<file path="config.mk">
export PLATFORM = ihp-sg13g2
export DESIGN_NAME = onehot_encoder_rv
export DESIGN_NICKNAME = d
export VERILOG_FILES = /design/src/rtl/onehot_encoder_rv_pkg.sv /design/src/rtl/onehot_encode_comb.sv /design/src/rtl/onehot_encoder_rv.sv
export SDC_FILE = /design/constraint.sdc
export NUM_CORES = 1
export LEC_CHECK = 0
export ABC_AREA = 0
export BUFFER_PORTS_ARGS = -buffer_cell sg13g2_buf_4
export CAP_MARGIN = 15
export CORE_MARGIN = 22
export CORE_UTILIZATION = 55
export DETAILED_ROUTE_END_ITERATION = 8
export PLACE_DENSITY = 0.8
export SLEW_MARGIN = 20
export SYNTH_ARGS = -nofsm -noshare
export SYNTH_HDL_FRONTEND = slang
export SYNTH_SLANG_ARGS = --single-unit
</file>
<file path="constraint.sdc">
create_clock -name i_CLK -period 1.2 [get_ports i_CLK]
set_clock_uncertainty 0.05 [all_clocks]
set_input_delay 0.06 -clock i_CLK [delete_from_list [all_inputs] [get_ports i_CLK]]
set_output_delay 0.06 -clock i_CLK [all_outputs]
set_load 0.02 [all_outputs]
</file>
<file path="src/rtl/onehot_encoder_rv_pkg.sv">
// Shared definitions for the one-hot encoder with ready/valid skid buffer.
package onehot_encoder_rv_pkg;

    // Skid-buffer occupancy state. Bit 0 set means main holds a word and
    // bit 1 set means skid holds a word too; 2'b10 is unreachable.
    typedef enum logic [1:0] {
        S_EMPTY = 2'b00,
        S_ONE   = 2'b01,
        S_FULL  = 2'b11
    } state_t;

    localparam int DEF_WIDTH = 4;
    localparam int DEF_LEN   = 8;

    // Width of the full {B,A} one-hot vector for a given half width.
    function automatic int oh_width(input int len);
        return 2 * len;
    endfunction

    localparam int OH_W = oh_width(DEF_LEN);

endpackage

</file>
<file path="src/rtl/onehot_encode_comb.sv">
// Combinational binary-to-one-hot encoder producing {B,A} plus a range error.
module onehot_encode_comb
    import onehot_encoder_rv_pkg::*;
#(
    parameter int WIDTH = DEF_WIDTH,
    parameter int LEN   = DEF_LEN
) (
    input  logic [WIDTH-1:0]          i_Y,
    output logic [oh_width(LEN)-1:0]  o_oh,
    output logic                      o_err
);

    localparam int OHW = oh_width(LEN);

    // Compare at 32 bits so the range check stays unsigned and width-clean
    // for any WIDTH; when 2^WIDTH <= OHW the error term folds to zero.
    logic [31:0] y_w;

    // One-hot decode of the position; positions past the vector give all-zero plus error.
    always_comb begin
        y_w   = 32'(i_Y);
        o_oh  = '0;
        o_err = (y_w >= 32'(OHW));
        for (int i = 0; i < OHW; i++) begin
            o_oh[i] = (y_w == 32'(i));
        end
    end

endmodule

</file>
<file path="src/rtl/onehot_encoder_rv.sv">
// Binary position to split one-hot {B,A} encoder with a 2-entry skid buffer
// on a ready/valid interface, sustaining one word per cycle under backpressure.
//
// state   | meaning
// --------+-----------------------------------------------------------
// S_EMPTY | no word held; o_VALID=0, o_READY=1
// S_ONE   | main holds the output word; o_VALID=1, o_READY=1
// S_FULL  | main and skid both hold words; o_VALID=1, o_READY=0
module onehot_encoder_rv
    import onehot_encoder_rv_pkg::*;
#(
    parameter int WIDTH = DEF_WIDTH,
    parameter int LEN   = DEF_LEN
) (
    input  logic             i_CLK,
    input  logic             i_RSTn,
    input  logic             i_VALID,
    output logic             o_READY,
    input  logic [WIDTH-1:0] i_Y,
    output logic             o_VALID,
    input  logic             i_READY,
    output logic [LEN-1:0]   o_A_OH,
    output logic [LEN-1:0]   o_B_OH,
    output logic             o_ERR
);

    localparam int OHW = oh_width(LEN);

    logic [OHW-1:0] enc_oh;
    logic           enc_err;
    logic [LEN-1:0] enc_a;
    logic [LEN-1:0] enc_b;

    state_t         state;
    logic [LEN-1:0] main_a;
    logic [LEN-1:0] main_b;
    logic           main_err;
    logic [LEN-1:0] skid_a;
    logic [LEN-1:0] skid_b;
    logic           skid_err;

    logic           in_fire;
    logic           out_fire;

    onehot_encode_comb #(
        .WIDTH (WIDTH),
        .LEN   (LEN)
    ) u_encode (
        .i_Y   (i_Y),
        .o_oh  (enc_oh),
        .o_err (enc_err)
    );

    assign enc_a = enc_oh[LEN-1:0];
    assign enc_b = enc_oh[OHW-1:LEN];

    // Handshake flags are decoded from registered state only, so neither
    // side sees a combinational path through the other's ready/valid.
    assign o_VALID  = (state != S_EMPTY);
    assign o_READY  = (state != S_FULL);
    assign in_fire  = i_VALID & o_READY;
    assign out_fire = o_VALID & i_READY;

    assign o_A_OH = main_a;
    assign o_B_OH = main_b;
    assign o_ERR  = main_err;

    // Skid-buffer FSM: main register drives the outputs, skid absorbs the
    // one extra word accepted in the cycle the consumer stalls.
    always_ff @(posedge i_CLK or negedge i_RSTn) begin
        if (!i_RSTn) begin
            state    <= S_EMPTY;
            main_a   <= '0;
            main_b   <= '0;
            main_err <= 1'b0;
            skid_a   <= '0;
            skid_b   <= '0;
            skid_err <= 1'b0;
        end else begin
            case (state)
                S_EMPTY: begin
                    if (in_fire) begin
                        main_a   <= enc_a;
                        main_b   <= enc_b;
                        main_err <= enc_err;
                        state    <= S_ONE;
                    end
                end
                S_ONE: begin
                    if (in_fire && out_fire) begin
                        main_a   <= enc_a;
                        main_b   <= enc_b;
                        main_err <= enc_err;
                    end else if (in_fire) begin
                        skid_a   <= enc_a;
                        skid_b   <= enc_b;
                        skid_err <= enc_err;
                        state    <= S_FULL;
                    end else if (out_fire) begin
                        // Main keeps its stale word; it is not sampled while empty.
                        state <= S_EMPTY;
                    end
                end
                S_FULL: begin
                    // o_READY is low here, so only the drain side can fire.
                    if (out_fire) begin
                        main_a   <= skid_a;
                        main_b   <= skid_b;
                        main_err <= skid_err;
                        state    <= S_ONE;
                    end
                end
                default: begin
                    state <= S_EMPTY;
                end
            endcase
        end
    end

endmodule
</file>
==> qor.csv, run 1 <==
metric,value,unit
antenna_cells,0,
p_switching,0.0005738,W
grt_max_degree,9,
clockPowerShare,0.195,
fillCellCount,265,
synthesis.area,2945,sq um
cts_tree,done,
rows,19,
cts_buffers,9,
htree_levels,3,
period_share,0.9311,
min_to,skid_a[2],
sequentialPowerShare,0.638,
wl_per_cell,24.85,um
core,5240,sq um
cts.reportedPaths.clkPinSlew,0.04,ns
worstPathArrival,1.17,ns
hold_class,in2reg,
grt-ovfl-total,0,
drv_fanout,0,
rr_worst_depth,5,
fin_tns_setup,0,ns
setup_viol,0,
synthTopCellsByArea,"dfrbpq_1, a21o_1, a22oi_1",
cp-start-kind,primary input,
vias,1396,
route.layer.metal2.wl,2.860,mm
fmax,895.0,MHz
r2r_slack,0.10,ns
cts_setup_buffers,0,
p_leak,124.9,nW
postSynthCellCount,170,
reg2reg_to,skid_a[6],
yosysTopAreaCellShare,0.5657,
ir_drop,6227,uV
cts.sinks,34,
worstSetupEndpointType,register,
min_path_cells,3,
rsz0062_at_grt,false,
dp_hpwl,4.371,mm
worst_slew_pin_slew,0.2344,ns
initial_core_util,0.5620,
placed_area,3335,sq um
hold_viol_final,0,
hold_start,i_Y[2],
synth_nets,178,
area_growth,19.90,%
postLayoutCoreUtil,0.6738,
avgSynthCellArea,17.32,sq um
synth_area_leader_cell,dfrbpq_1,
stdcell_area,3531,sq um
clockRootBuffer,buf_4,
track_usage,0.05889,
drv_cap,0,
nets,224,
fp.dieW,117.2,um
ys_ff_latch,34,
grt_first_pass_wirelength,8.740,mm
p_int,0.002235,W
regArea,1666,sq um
grt_pass1_vias,1389,
clock_path_buffers,2,
io_buffers,25,
ant_nets,0,
drive_above_1_share,0.1864,
rr_startpoint,state[1],
taps,0,
status,finished clean,
swShare,0.2043,
seq_area_frac_synth,0.5657,
fin_ws,0.08262,ns
pwr_density_cell,795.5,nW/um^2
synth.distinct_cells,23,
wl_metal4,225,um
path_max_fanout,8,
maxSlewHeadroom,0.9065,
antenna_found_initial,0,
maxSlewViolCount,0,
die_h,117.2,um
drc,0,
post-place-ws,0.1350,ns
initialDrtViolationCount,103,
via_per_inst,6.345,
die-area,13730,sq um
routed_wl,5.466,mm
dr.pass1.iters,4,
required,1.25,ns
dr_wl_metal3,2.379,mm
clk_latency,0.22,ns
min_period,1.117,ns
multi_input_area,1058,sq um
combPwrFrac,0.167,
pin_count,27,
criticalPathCategory,in2reg,
synth-warning-count,1,
gp_congestion,0.5015,
per-stage QoR:
step | cells | hold WS, ns | total power, W
finish | 220 | 0.02472 | 0.002809
floorplan | 170 | 0.1070 | 0.002030
global route | 220 | 0.002661 | 0.002929
detailed placement | 203 | 0.2201 | 0.002277
global placement | 203 | 0.2127 | 0.002257
CTS | 220 | 0.01037 | 0.002832
metal layers:
| metal | track usage | vias up | share of wire |
|---|---|---|---|
| Metal1 | - | 711 | - |
| Metal2 | 0.1537 | 641 | 0.52 |
| Metal3 | 0.09001 | 44 | 0.44 |
| Metal4 | 0 | 0 | 0.041 |
| Metal5 | 0 | - | 0 |
worst max path at each step:
stage | to | depth (start not counted) | startpoint | slack [ns]
3_3_place_gp | skid_a[2] | 5 | state[1] | 0.19
2_1_floorplan | skid_a[4] | 6 | state[1] | 0.27
6_report | skid_a[6] | 7 | i_VALID | 0.08
4_1_cts | skid_a[6] | 7 | i_VALID | 0.10
5_1_grt | skid_a[6] | 5 | state[1] | 0.04
3_5_place_dp | skid_a[6] | 5 | state[1] | 0.14
area by class of cell:
type	instances	share of cell area
Clock buffer	9	0.03700
Clock inverter	6	0.009250
Inverter	18	0.02775
Multi-Input combinational cell	106	0.2996
Sequential cell	34	0.4717
Tie cell	1	0.002055
Timing Repair Buffer	46	0.1526
sequential cells by signal (all words and copies together) (netlist names):
register and count:
skid_a 8, o_A_OH 8, o_B_OH 8, state 2, skid_b 8
kinds of logic (layout without fill, tap and decap cells):
group	Yosys count	count (layout)	synth area share
AOI/OAI and AO/OA	49	49	0.1791
other	1	1	0.002465
and+or+nand+nor	56	56	0.1738
DFF	34	34	0.5657
muxes	1	1	0.006163
buffers and inverters	29	79	0.07272
Yosys cell counts:
cell type	count
dfrbpq_1	34
inv_1	18
o21ai_1	17
a22oi_1	16
a21o_1	15
nand2_1	15
nor3_1	10
nand2b_1	6
nor2_1	6
nor4_1	5
buf_2	4
buf_4	4
nand3_1	4
buf_1	3
nor2b_1	3
nor4_2	2
or2_1	2
a21oi_1	1
and2_1	1
mux2_1	1
nand2_2	1
nand2b_2	1
tielo	1
cells in the final DEF, fill, tap and decap left out, drive strengths merged, types with 2 or more instances in the layout:
master,n
inv,24
dfrbpq,34
a22oi,16
a21o,15
buf,53
nor4,7
nor3,10
or2,2
o21ai,17
dlygate4sd3,2
nor2,6
nand2b,7
nor2b,3
nand2,16
nand3,4
power groups by stage:
stage	Sequential [W]	Combinational (W)	Clock, W
detailed placement	0.00181	0.000468	0
floorplan	0.00186	0.000172	0
CTS	0.00179	0.000475	0.000566
finish	0.00179	0.000470	0.000548
global placement	0.00180	0.000457	0
global route	0.00180	0.000514	0.000612
repair_timing:
action / 4_1_cts / 5_1_grt
gates resized for setup: 0 / 0
endpoints found under the hold margin: 4 / 0
hold buffers: 2 / 0
critical path, stage by stage:
cell and delay (ns):
dlygate4sd3_1 0.35, buf_4 0.09, nand2b_1 0.09, or2_1 0.16
buf_1 0.15, nor3_1 0.17, a21o_1 0.11
(Power assumes the default switching activity.)
==> run 2, diff against run 1 <==
--- a/config.mk
+++ b/config.mk
@@ -12,6 +12,7 @@
 export CORE_UTILIZATION = 55
 export DETAILED_ROUTE_END_ITERATION = 8
 export PLACE_DENSITY = 0.8
+export REMOVE_ABC_BUFFERS = 1
 export SLEW_MARGIN = 20
 export SYNTH_ARGS = -nofsm -noshare
 export SYNTH_HDL_FRONTEND = slang
==> run 2 against run 1 <==
Setup slack worse by 0.00050 ns. Non-clock buffer count is 3 higher. Sequential cell count did not move. Sequential power about the same. Sequential share of layout area fell by 0.76 points. Final cell count increased by 1.4%. Critical path type unchanged.
==> qor.csv, run 2 (synthesized netlist as in run 1, its figures left out) <==
metric,value,unit,change
clock_path_buffers,2,,unchanged
worstPathArrival,1.17,ns,about the same
io_buffers,25,,unchanged
track_usage,0.05860,,-0.0002986
mostFrequentLayoutCells,"buf_4, dfrbpq_1, inv_1",,
cp-start-kind,primary input,,
placed_area,3349,sq um,+0.44%
dr.pass1.iters,4,,unchanged
rsz0062_at_grt,false,,
area_growth,21.87,%,
p_switching,0.0005786,W,+0.84%
endpoint,skid_a[2],,
vias,1390,,-0.43%
path_max_fanout,8,,unchanged
final_common_cell,buf_4,,
cts_tree,done,,
worst_path_max_delay_cell,dlygate4sd3_1,,
p_int,0.002240,W,+0.21%
wl_per_cell,24.83,um,about the same
fin_tns_setup,0,ns,unchanged
combPwrFrac,0.169,,+0.002
rr_worst_depth,5,,unchanged
path_cells,dlygate4sd3_1 > buf_4 > nand2b_1 > or2_1 > buf_2 > nor4_1 > a21o_1,,
status,finished clean,,
initialDrtViolationCount,120,,+17%
grt_first_pass_wirelength,8.798,mm,+0.66%
drive_above_1_share,0.1928,,+0.006461
initial_core_util,0.5620,,unchanged
reg2reg_to,skid_a[2],,
swShare,0.2053,,+0.001016
nets,227,,+1.3%
rr_startpoint,state[1],,
hold_viol_final,0,,unchanged
setup_viol,0,,unchanged
min_period,1.118,ns,+0.0005033 ns
antenna_found_initial,0,,unchanged
gp_congestion,0.4995,,-0.40%
ir_drop,6402,uV,+2.8%
worst_slew_pin_slew,0.2678,ns,+0.03335 ns
pin_count,27,,unchanged
taps,0,,unchanged
cts_buffers,9,,unchanged
grt_pass1_vias,1418,,+2.1%
drc,0,,unchanged
die-area,13730,sq um,unchanged
required,1.25,ns,about the same
drv_cap,0,,unchanged
rows,19,,unchanged
criticalPathCategory,in2reg,,
worstSetupEndpointType,register,,
maxSlewHeadroom,0.8932,,-0.01330
slowest_delay,0.35,ns,about the same
ant_nets,0,,unchanged
antenna_cells,0,,unchanged
grt_max_degree,9,,unchanged
clk_latency,0.22,ns,about the same
period_share,0.9316,,about the same
fp.dieW,117.2,um,unchanged
via_per_inst,6.233,,-1.8%
drv_fanout,0,,unchanged
core,5240,sq um,unchanged
clockPowerShare,0.196,,about the same
cts_setup_buffers,0,,unchanged
sequentialPowerShare,0.635,,-0.003
grt-ovfl-total,0,,unchanged
crit_start,i_VALID,,
stdcell_area,3589,sq um,+1.6%
htree_levels,3,,unchanged
fmax,894.6,MHz,about the same
cts.reportedPaths.clkPinSlew,0.04,ns,about the same
p_leak,125.7,nW,+0.65%
dp_hpwl,4.357,mm,-0.31%
hold_start,i_READY,,
pwr_density_cell,785.3,nW/um^2,-1.3%
clockRootBuffer,buf_4,,
r2r_slack,0.10,ns,about the same
maxSlewViolCount,0,,unchanged
die_h,117.2,um,unchanged
routed_wl,5.536,mm,+1.3%
cts.sinks,34,,unchanged
hold_class,in2reg,,
run 2: cell count changes in the layout (fill, tap and decap cells not counted), sizes merged:
| cell | previous run | this run |
|---|---|---|
| buf | 53 | 54 |
| dlygate4sd3 | 2 | 4 |
run 2: timing repair:
action | 4_1_cts | 5_1_grt
gates resized for setup | 0 | 1
endpoints found under the setup margin | 0 | 1
endpoints found under the hold margin | 5 | 0
hold buffers | 4 | 0
run 2: power by group through the flow:
stage                     Sequential (W)  Clock (W)  Combinational [W]
after global routing             0.00180   0.000611           0.000521
after CTS                        0.00179   0.000570           0.000481
after detailed placement         0.00181          0           0.000470
after global placement           0.00180          0           0.000459
final                            0.00179   0.000553           0.000475
after floorplan                  0.00186          0           0.000152
run 2: worst max-delay path, delay by kind of cell:
family          cells  cell delay (ns)
buf+inv             3             0.59
simple gates        3             0.41
compound gates      1             0.11
run 2: worst min-delay path by stage:
stage / slack (ns) / endpoint / depth (start not counted)
2_1_floorplan: 0.11 / o_A_OH[0] / 0
3_3_place_gp: 0.21 / skid_a[6] / 1
3_5_place_dp: 0.21 / skid_a[6] / 1
4_1_cts: 0.02 / state[1] / 3
5_1_grt: 0.02 / state[1] / 3
6_report: 0.03 / state[1] / 3
run 2: routing by layer:
layer / GRT usage / vias to the layer above / wire length (um)
Metal1: - / 716 / -
Metal2: 0.1461 / 640 / 2892
Metal3: 0.09468 / 32 / 2476
Metal4: 0 / 2 / 164
Metal5: 0 / - / 3
run 2: final cells by class:
cell class,instances,area (sq um)
clock buffer,9,130.6
tie,1,7.258
sequential,34,1666
timing repair buffer,49,586.1
multi-input combinational,106,1069
fill,254,1651
clock inverter,6,32.66
inverter,18,97.98
run 2: per-stage QoR:
stage	hold slack (ns)	power (W)	util	instances	setup WS [ns]
2_1_floorplan	0.1070	0.002010	-	159	0.1288
3_3_place_gp	0.2090	0.002260	0.6392	204	0.1783
3_5_place_dp	0.2051	0.002277	0.6392	204	0.08535
4_1_cts	0.02327	0.002842	0.6828	223	0.05448
5_1_grt	0.02105	0.002934	0.6849	223	0.009425
6_report	0.03272	0.002818	0.6849	223	0.08212
==> run 3, diff against run 2 <==
--- a/config.mk
+++ b/config.mk
@@ -7,9 +7,8 @@
 export LEC_CHECK = 0
 export ABC_AREA = 0
 export BUFFER_PORTS_ARGS = -buffer_cell sg13g2_buf_4
-export CAP_MARGIN = 15
-export CORE_MARGIN = 22
 export CORE_UTILIZATION = 55
+export CTS_CLUSTER_SIZE = 4
 export DETAILED_ROUTE_END_ITERATION = 8
 export PLACE_DENSITY = 0.8
 export REMOVE_ABC_BUFFERS = 1
==> run 3 against run 2 <==
Sequential cell count is the same. Combinational power hardly changed. Sequential share of layout area grew 0.31 points. Worst hold slack worse by 0.0039 ns. Wire length up 0.43%. Largest power group unchanged. Highest routed layer is now Metal4.
==> qor.csv, run 3 (synthesized netlist as in run 1, its figures left out) <==
metric,value,unit,change
hold_class,in2reg,,
die-area,11700,sq um,-15%
antenna_cells,0,,unchanged
drive_above_1_share,0.1704,,-0.02242
pwr_density_cell,795.8,nW/um^2,+1.3%
criticalPathCategory,in2reg,,
drv_fanout,0,,unchanged
cts_setup_buffers,0,,unchanged
cts_buffers,9,,unchanged
maxSlewViolCount,0,,unchanged
initial_core_util,0.5971,,+0.03515
track_usage,0.07054,,+0.01194
path_max_fanout,8,,unchanged
htree_levels,3,,unchanged
antenna_found_initial,0,,unchanged
cts.reportedPaths.clkPinSlew,0.04,ns,about the same
hold_viol_final,0,,unchanged
cts_tree,done,,
drc,0,,unchanged
worstSetupEndpointType,register,,
fin_tns_setup,0,ns,unchanged
ir_drop,6175,uV,-3.5%
rsz0062_at_grt,false,,
rr_startpoint,state[1],,
status,finished clean,,
drv_cap,0,,unchanged
grt_max_degree,9,,unchanged
area_growth,21.07,%,
nets,227,,unchanged
endpoint,skid_b[5],,
min_period,1.110,ns,-0.008148 ns
worstPathArrival,1.16,ns,about the same
hold_slack,0.02881,ns,-0.003905 ns
worst_slew_pin_slew,0.2643,ns,-0.003481 ns
required,1.25,ns,about the same
io_buffers,25,,unchanged
routed_wl,5.560,mm,+0.43%
wl_per_cell,24.93,um,+0.43%
period_share,0.9248,,-0.006790
cp-start-kind,primary input,,
grt_pass1_vias,1401,,-1.2%
fmax,901.1,MHz,+0.73%
mostFrequentLayoutCells,"buf_4, dfrbpq_1, inv_1",,
die_h,108.2,um,-7.7%
grt_first_pass_wirelength,9.115,mm,+3.6%
vias,1443,,+3.8%
fillCellCount,228,,-10%
rr_worst_depth,5,,unchanged
pin_count,27,,unchanged
clockRootBuffer,buf_4,,
dp_hpwl,4.330,mm,-0.62%
taps,0,,unchanged
clock_path_buffers,2,,unchanged
gp_congestion,0.4700,,-5.9%
ant_nets,0,,unchanged
via_per_inst,6.471,,+3.8%
core,4932,sq um,-5.9%
grt-ovfl-total,0,,unchanged
cts.sinks,34,,unchanged
finalPower,0.002837,W,+0.67%
p_leak,107.5,nW,-15%
clk_latency,0.22,ns,about the same
crit_start,i_VALID,,
r2r_slack,0.13,ns,+0.03 ns
setup_viol,0,,unchanged
fp.dieW,108.2,um,-7.7%
reg2reg_to,skid_b[5],,
maxSlewHeadroom,0.8946,,+0.001388
rows,18,,-1
dr.pass1.iters,4,,unchanged
initialDrtViolationCount,101,,-16%
run 3: repair_timing:
| action | CTS | global route |
|---|---|---|
| hold buffers | 4 | 0 |
| endpoints found under the hold margin | 6 | 0 |
| endpoints found under the setup margin | 0 | 0 |
| resized for setup | 0 | 0 |
run 3: worst max-delay path, cell delays in order:
cell,delay [ns]
dlygate4sd3_1,0.36
buf_4,0.09
nand2b_1,0.08
or2_1,0.16
buf_1,0.16
nor3_1,0.14
a21o_1,0.10
run 3: layout make-up:
cell class	count	area, sq um	area share
flip-flops and latches	34	1666	0.4672
multi-input cells	106	1058	0.2967
repair buffers	49	573.4	0.1608
clock buffers	9	130.6	0.03664
inverters	18	97.98	0.02748
clock inverters	6	32.66	0.009160
tie cells	1	7.258	0.002036
run 3: routing by layer:
| metal | vias to the layer above | routed length [um] | track usage |
|---|---|---|---|
| Metal5 | - | 0 | 0 |
| Metal4 | 0 | 236 | 0 |
| Metal3 | 48 | 2250 | 0.09701 |
| Metal2 | 680 | 3072 | 0.1989 |
| Metal1 | 715 | - | - |
run 3: power breakdown:
| group | internal, W | switching (W) | total, W |
|---|---|---|---|
| clock | 0.000290 | 0.000285 | 0.000575 |
| sequential | 0.00173 | 0.0000581 | 0.00179 |
| combinational | 0.000218 | 0.000257 | 0.000475 |
run 3: how the worst min path moves through the flow:
| stage | to | startpoint | cells past startpoint | slack [ns] |
|---|---|---|---|---|
| final | skid_b[4] | i_Y[0] | 3 | 0.03 |
| after CTS | skid_b[4] | i_Y[0] | 3 | 0.02 |
| after floorplan | o_A_OH[0] | i_RSTn | 0 | 0.11 |
| after detailed placement | skid_b[3] | i_RSTn | 1 | 0.21 |
| after global placement | o_B_OH[7] | i_Y[2] | 3 | 0.21 |
| after global routing | skid_a[4] | i_Y[0] | 3 | 0.01 |
run 3: stage by stage:
stage / cells / util / worst slack (ns) / area [sq um]
4_1_cts: 223 / 0.7230 / 0.1241 / 3565
2_1_floorplan: 159 / - / 0.1288 / 2829
5_1_grt: 223 / 0.7230 / 0.004889 / 3565
3_3_place_gp: 204 / 0.6766 / 0.1878 / 3337
6_report: 223 / 0.7230 / 0.09027 / 3565
3_5_place_dp: 204 / 0.6766 / 0.1502 / 3337
